===== config.mk =====
export PLATFORM = ihp-sg13g2
export DESIGN_NAME = memory_access_unit
export DESIGN_NICKNAME = d
export VERILOG_FILES = /design/src/rtl/memory_access_unit_pkg.sv /design/src/rtl/memory_access_unit_load_formatter.sv /design/src/rtl/memory_access_unit.sv
export SDC_FILE = /design/constraint.sdc
export NUM_CORES = 1
export LEC_CHECK = 0
export ABC_AREA = 1
export BUFFER_PORTS_ARGS = -buffer_cell sg13g2_buf_2
export CORE_ASPECT_RATIO = 0.9
export CORE_UTILIZATION = 57
export DETAILED_ROUTE_END_ITERATION = 8
export GPL_ROUTABILITY_DRIVEN = 0
export GPL_TIMING_DRIVEN = 0
export HOLD_SLACK_MARGIN = 0.12
export PLACE_DENSITY = 0.88
export SETUP_SLACK_MARGIN = 0.15
export SYNTH_ARGS = -nofsm -noshare
export SYNTH_HDL_FRONTEND = slang
export SYNTH_SLANG_ARGS = --single-unit
export TNS_END_PERCENT = 20

===== constraint.sdc =====
create_clock -name clock -period 1.9 [get_ports clock]
set_clock_uncertainty 0.05 [all_clocks]
set_input_delay 0.095 -clock clock [delete_from_list [all_inputs] [get_ports clock]]
set_output_delay 0.095 -clock clock [all_outputs]
set_load 0.01 [all_outputs]

===== src/rtl/memory_access_unit_pkg.sv =====
// Shared types for the memory access unit: FSM states, func3 codes, sizes.
package memory_access_unit_pkg;

   typedef enum logic [1:0] {
      IDLE,
      ACCESS,
      DONE
   } state_t;

   typedef enum logic [1:0] {
      SIZE_BYTE,
      SIZE_HALF,
      SIZE_WORD
   } size_t;

   localparam logic [2:0] FUNCT3_LB  = 3'b000;
   localparam logic [2:0] FUNCT3_LH  = 3'b001;
   localparam logic [2:0] FUNCT3_LW  = 3'b010;
   localparam logic [2:0] FUNCT3_LBU = 3'b100;
   localparam logic [2:0] FUNCT3_LHU = 3'b101;
   localparam logic [2:0] FUNCT3_SB  = 3'b000;
   localparam logic [2:0] FUNCT3_SH  = 3'b001;
   localparam logic [2:0] FUNCT3_SW  = 3'b010;

   // Codes 011, 110 and 111 fall through to a word access.
   function automatic size_t decode_size(input logic [2:0] f);
      size_t s;
      unique case (1'b1)
         (f[1:0] == FUNCT3_LB[1:0]): s = SIZE_BYTE;
         (f[1:0] == FUNCT3_LH[1:0]): s = SIZE_HALF;
         default:                    s = SIZE_WORD;
      endcase
      return s;
   endfunction

   function automatic logic [3:0] byte_enable(input size_t s,
                                              input logic [1:0] off);
      logic [3:0] be;
      unique case (s)
         SIZE_BYTE: be = 4'b0001 << off;
         SIZE_HALF: be = off[1] ? 4'b1100 : 4'b0011;
         default:   be = 4'b1111;
      endcase
      return be;
   endfunction

   function automatic logic [31:0] replicate(input size_t s,
                                             input logic [31:0] d);
      logic [31:0] r;
      unique case (s)
         SIZE_BYTE: r = {4{d[7:0]}};
         SIZE_HALF: r = {2{d[15:0]}};
         default:   r = d;
      endcase
      return r;
   endfunction

   function automatic logic misaligned(input size_t s,
                                       input logic [1:0] off);
      logic m;
      unique case (s)
         SIZE_HALF: m = off[0];
         SIZE_WORD: m = (off != 2'b00);
         default:   m = 1'b0;
      endcase
      return m;
   endfunction

endpackage


===== src/rtl/memory_access_unit_load_formatter.sv =====
// Load lane select and sign/zero extension for the memory access unit.
module load_formatter
   import memory_access_unit_pkg::*;
(
   input  logic [31:0] word,
   input  logic [1:0]  offset,
   input  logic [2:0]  func3,
   output logic [31:0] value
);

   logic [7:0]  b;
   logic [15:0] h;
   logic        uns;

   always_comb begin
      b = word[7:0];
      unique case (offset)
         2'd0:    b = word[7:0];
         2'd1:    b = word[15:8];
         2'd2:    b = word[23:16];
         default: b = word[31:24];
      endcase
      h = offset[1] ? word[31:16] : word[15:0];
      uns = func3[2];
      value = word;
      unique case (decode_size(func3))
         SIZE_BYTE: value = {{24{b[7] & ~uns}}, b};
         SIZE_HALF: value = {{16{h[15] & ~uns}}, h};
         default:   value = word;
      endcase
   end

endmodule


===== src/rtl/memory_access_unit.sv =====
// Load/store unit: IDLE -> ACCESS -> DONE bus sequencer with timeout.
// Define MISALIGN_TRAP_EN to fault misaligned halfword/word accesses.
module memory_access_unit
   import memory_access_unit_pkg::*;
#(
   parameter int TIMEOUT_CYCLES = 16
) (
   input  logic        clock,
   input  logic        reset,
   input  logic [31:0] address,
   input  logic [31:0] storeData,
   input  logic [2:0]  func3,
   input  logic        memoryReadEnable,
   input  logic        memoryWriteEnable,
   input  logic        flush,
   output logic        busRequest,
   output logic        busWrite,
   output logic [31:0] busAddress,
   output logic [31:0] busWriteData,
   output logic [3:0]  busByteEnable,
   input  logic        busReady,
   input  logic [31:0] busReadData,
   output logic        stall,
   output logic [31:0] loadData,
   output logic        accessDone,
   output logic        accessFault
);

   localparam logic [7:0] LIMIT = 8'(TIMEOUT_CYCLES - 1);

   state_t      state;
   state_t      nxt;
   size_t       size;
   logic        req;
   logic        take;
   logic        trap;
   logic        timeout;
   logic [7:0]  count;
   logic [2:0]  lat_func3;
   logic [1:0]  lat_off;
   logic        fault_q;
   logic [31:0] fmt;

   load_formatter u_fmt (
      .word   (busReadData),
      .offset (lat_off),
      .func3  (lat_func3),
      .value  (fmt)
   );

   // Flush only blocks a request that has not been issued yet.
   always_comb begin
      size = decode_size(func3);
      req = ~reset & (memoryReadEnable | memoryWriteEnable);
      take = ((state == IDLE) & req & ~flush) | ((state == DONE) & req);
`ifdef MISALIGN_TRAP_EN
      trap = take & misaligned(size, address[1:0]);
`else
      trap = 1'b0;
`endif
      timeout = (state == ACCESS) & ~busReady & (count == LIMIT);
   end

   always_comb begin
      nxt = state;
      stall = 1'b0;
      busRequest = 1'b0;
      accessDone = 1'b0;
      accessFault = 1'b0;
      unique case (state)
         IDLE: begin
            stall = take;
            if (take) nxt = trap ? DONE : ACCESS;
         end
         ACCESS: begin
            busRequest = 1'b1;
            stall = 1'b1;
            if (busReady | timeout) nxt = DONE;
         end
         DONE: begin
            accessDone = 1'b1;
            accessFault = fault_q;
            if (take) nxt = trap ? DONE : ACCESS;
            else nxt = IDLE;
         end
         default: nxt = IDLE;
      endcase
   end

   always_ff @(posedge clock) begin
      if (reset) begin
         state <= IDLE;
         busWrite <= 1'b0;
         busAddress <= '0;
         busWriteData <= '0;
         busByteEnable <= '0;
         lat_func3 <= '0;
         lat_off <= '0;
         count <= '0;
         fault_q <= 1'b0;
         loadData <= '0;
      end else begin
         state <= nxt;
         if (state == ACCESS) begin
            if (busReady) begin
               loadData <= busWrite ? 32'd0 : fmt;
               fault_q <= 1'b0;
            end else if (timeout) begin
               loadData <= '0;
               fault_q <= 1'b1;
            end else begin
               count <= count + 8'd1;
            end
         end else if (take) begin
            busWrite <= memoryWriteEnable;
            busAddress <= {address[31:2], 2'b00};
            busWriteData <= replicate(size, storeData);
            busByteEnable <= byte_enable(size, address[1:0]);
            lat_func3 <= func3;
            lat_off <= address[1:0];
            count <= '0;
            fault_q <= trap;
            if (trap) loadData <= '0;
         end
      end
   end

endmodule


==> results.py <==
metrics = {
    "critical_path": {
        "reg2reg_slack_ns": 0.10,
        "cp-startpoint": "func3[1]",
        "crit_required_ns": 2.09,
        "critPathMaxFanout": 8,
        "setup.worst_path.class": "in2reg",
        "cp-end-kind": "flop",
        "rr_worst_depth": 9,
        "reg2reg_to": "busByteEnable[3]$_SDFFE_PP0P_",
        "setup.worst_path.end": "busWriteData[9]$_SDFFE_PP0P_",
        "cp.arrival_ns": 2.10,
        "cp-start-kind": "input pin",
        "r2r-start": "state[0]$_SDFFE_PP0P_",
    },
    "worst_hold_path": {
        "hold_path.class": "in2reg",
    },
    "power_and_ir_drop": {
        "power_density_nw_per_um2": 466.6,
        "switchingPower_w": 0.001813,
        "intPower_w": 0.006382,
        "p_leak_nw": 302.2,
        "power.share.clock_pct": 44.7,
        "p_seq_share_pct": 42.9,
        "pwr-share-comb_pct": 12.4,
        "total_power_w": 0.008195,
        "p_sw_share_pct": 22.12,
        "peakVddDrop_mv": 12.77,
    },
    "grt": {
        "grt_pass1_vias": 7910,
        "grt_max_degree": 17,
        "antenna_found_initial": 0,
        "overflow": 0,
        "grt_use_total_pct": 19.55,
        "grt_pass1_wl_um": 64950,
    },
    "synth": {
        "synth_comb_area_leader": "compound AO/OA/AOI/OAI gates",
        "synthCells": 727,
        "ys_seq_area_share_pct": 50.92,
        "ys_ff_latch": 115,
        "synth-main-ff-cell": "dfrbpq_1",
        "synthMuxAreaShare_pct": 0,
        "synth_cell_types": 28,
        "ys_warn_count": 1,
        "synth_commonest_cells": "127 x nand2_1, 115 x dfrbpq_1, 105 x a21oi_1",
        "synth.top_cells.by_area": "dfrbpq_1 51%, a21oi_1 8.6%, nand2_1 8.3%",
        "synth_area_per_cell_um2": 15.22,
        "netlist_area_um2": 11060,
        "synth-xor-area-share_pct": 0,
        "yosysMostFrequentCell": "nand2_1",
        "yosys.area.top_type": "dfrbpq_1",
        "synth_compound_area_share_pct": 20.17,
        "synth.top_cell.area_share_pct": 50.92,
        "synthSimpleGateAreaFrac_pct": 19.14,
    },
    "die": {
        "dieArea_um2": 30400,
        "die_y_um": 167.2,
        "core-area_um2": 18820,
        "die_w_um": 181.9,
        "fp-row-count": 34,
        "initial_utilization_pct": 58.80,
        "ioPinCount": 210,
        "tapCellCount": 0,
    },
    "timing": {
        "drv_fanout": 1,
        "fin_crit_ns": 1.910,
        "finalSetupViolCount": 2,
        "fmax_mhz": 523.6,
        "whs_ns": 0.2312,
        "hold_viol_final": 0,
        "drv_slew": 0,
        "finalCritPeriodShare_pct": 100.5,
        "rsz0062_at_grt": "true",
        "tightest_slew_ns": 0.3948,
        "setup_slack_ns": -0.009978,
        "timing.slew.headroom_pct": 84.25,
    },
    "detailed_routing": {
        "wl_metal4_um": 11210,
        "wl_metal2_um": 20380,
        "drt_iter0_drc": 1300,
        "vias": 8851,
        "wl_um": 49650,
        "wire_per_inst_um": 38.88,
        "viasPerCell": 6.931,
        "ant_nets": 0,
        "highest_layer": "Metal5",
        "drcViolationCount": 0,
        "dr.pass1.iters": 5,
        "metal3_length_um": 17680,
    },
    "cts": {
        "cts_buffers": 49,
        "clkLatencyLatePin_ns": 0.37,
        "path_clk_slew_ns": 0.03,
        "cts_tree": "done",
        "clock_sinks": 115,
        "cts_buffer_depth": 3,
        "root_buffer": "buf_8",
        "htree_levels": 5,
    },
    "run_status": {
        "violations": "max-fanout violations, negative setup slack",
        "status": "finished with violations",
    },
    "finish": {
        "syn2layout_area_growth_pct": 58.76,
        "drive_gt1_share_pct": 28.90,
        "fin_nets": 1371,
        "insertedDiodeCount": 0,
    },
    "placed_design": {
        "portBuffers": 205,
        "dp_hpwl_um": 23380,
    },
    "job": {
        "maxCapViolations": 0,
    },
}
[placed cells by master (no fill, tap or decap), types with 8 or more instances in the layout]
cell	count
nand2b_1	10
tiehi	115
dlygate4sd3_1	110
buf_8	42
a21oi_2	22
buf_16	16
nor2_1	27
nand2_1	127
buf_4	12
buf_1	70
o21ai_1	89
nand2_2	33
nor2_2	8
buf_2	223
dfrbpq_1	112
a21oi_1	105
inv_1	85
nand3_1	31
[cell type report]
type	instances	area, µm²
sequential	115	5639
multi-input combinational	481	4349
timing repair buffer	373	4084
clock buffer	49	1504
fill	340	1250
tie	117	849.1
buffer	51	629.6
inverter	78	439.1
clock inverter	13	70.76
[logic make-up after synthesis]
kind of cell,count (synthesis)
flip-flops,115
other,2
AO/OA/AOI/OAI,228
AND/OR/NAND/NOR,253
buffers and inverters,129
[critical path, cell delays in order]
cell,delay (ns)
dlygate4sd3_1,0.37
buf_2,0.09
buf_1,0.18
inv_2,0.13
nand2_2,0.14
buf_4,0.12
buf_1,0.18
nor2_1,0.19
a21oi_1,0.09
dlygate4sd3_1,0.42
a21oi_1,0.09
[per-stage QoR]
| stage | instance area [µm²] | TNS, ns | setup slack, ns | cells | util [%] |
|---|---|---|---|---|---|
| 5_1_grt | 17570 | 0 | 0.006845 | 1277 | 93.36 |
| 2_1_floorplan | 11900 | 0 | 0.8611 | 842 | - |
| 3_3_place_gp | 13760 | 0 | 0.7194 | 1047 | 73.12 |
| 3_5_place_dp | 14110 | 0 | 0.2359 | 1095 | 74.98 |
| 6_report | 17570 | -0.01363 | -0.009978 | 1277 | 93.36 |
| 4_1_cts | 17490 | 0 | 0.1735 | 1268 | 92.98 |
[layer usage]
layer   vias up  global-route usage [%]
Metal5        -                       0
Metal4       74                   7.018
Metal3     1233                   24.40
Metal2     4095                   50.83
Metal1     3449                       -
[worst min path at each step]
| stage | startpoint | endpoint | slack (ns) | depth (start not counted) |
|---|---|---|---|---|
| after global routing | address[25] | busAddress[25]$_SDFFE_PP0P_ | 0.23 | 4 |
| after CTS | memoryReadEnable | state[0]$_SDFFE_PP0P_ | 0.17 | 7 |
| after detailed placement | address[3] | busAddress[3]$_SDFFE_PP0P_ | 0.21 | 3 |
| final | address[5] | busAddress[5]$_SDFFE_PP0P_ | 0.23 | 4 |
| after global placement | address[20] | busAddress[20]$_SDFFE_PP0P_ | 0.21 | 3 |
| after floorplan | address[31] | busAddress[31]$_SDFFE_PP0P_ | 0.14 | 2 |
[sequential cells by signal, summed over array words and instances, names as in the netlist]
signal         flops
lat_func3          3
busWriteData      32
busWrite           1
count              8
loadData          32
state              2
busByteEnable      4
lat_off            2
busAddress        30
fault_q            1
[power groups by stage]
stage | logic [W] | registers (W) | clock network, W
final | 0.00101 | 0.00351 | 0.00367
after global routing | 0.00105 | 0.00352 | 0.00375
after CTS | 0.000858 | 0.00350 | 0.00351
after detailed placement | 0.000693 | 0.00352 | 0
after global placement | 0.000648 | 0.00351 | 0
after floorplan | 0.000365 | 0.00353 | 0
[timing repair]
action                                  CTS  global route
setup buffers                             0            10
gates resized for setup                   0             8
hold buffers                            111             0
hold endpoints to repair                113             0
endpoints found under the setup margin    0            63
No activity file was read; power rests on OpenSTA's default activity.
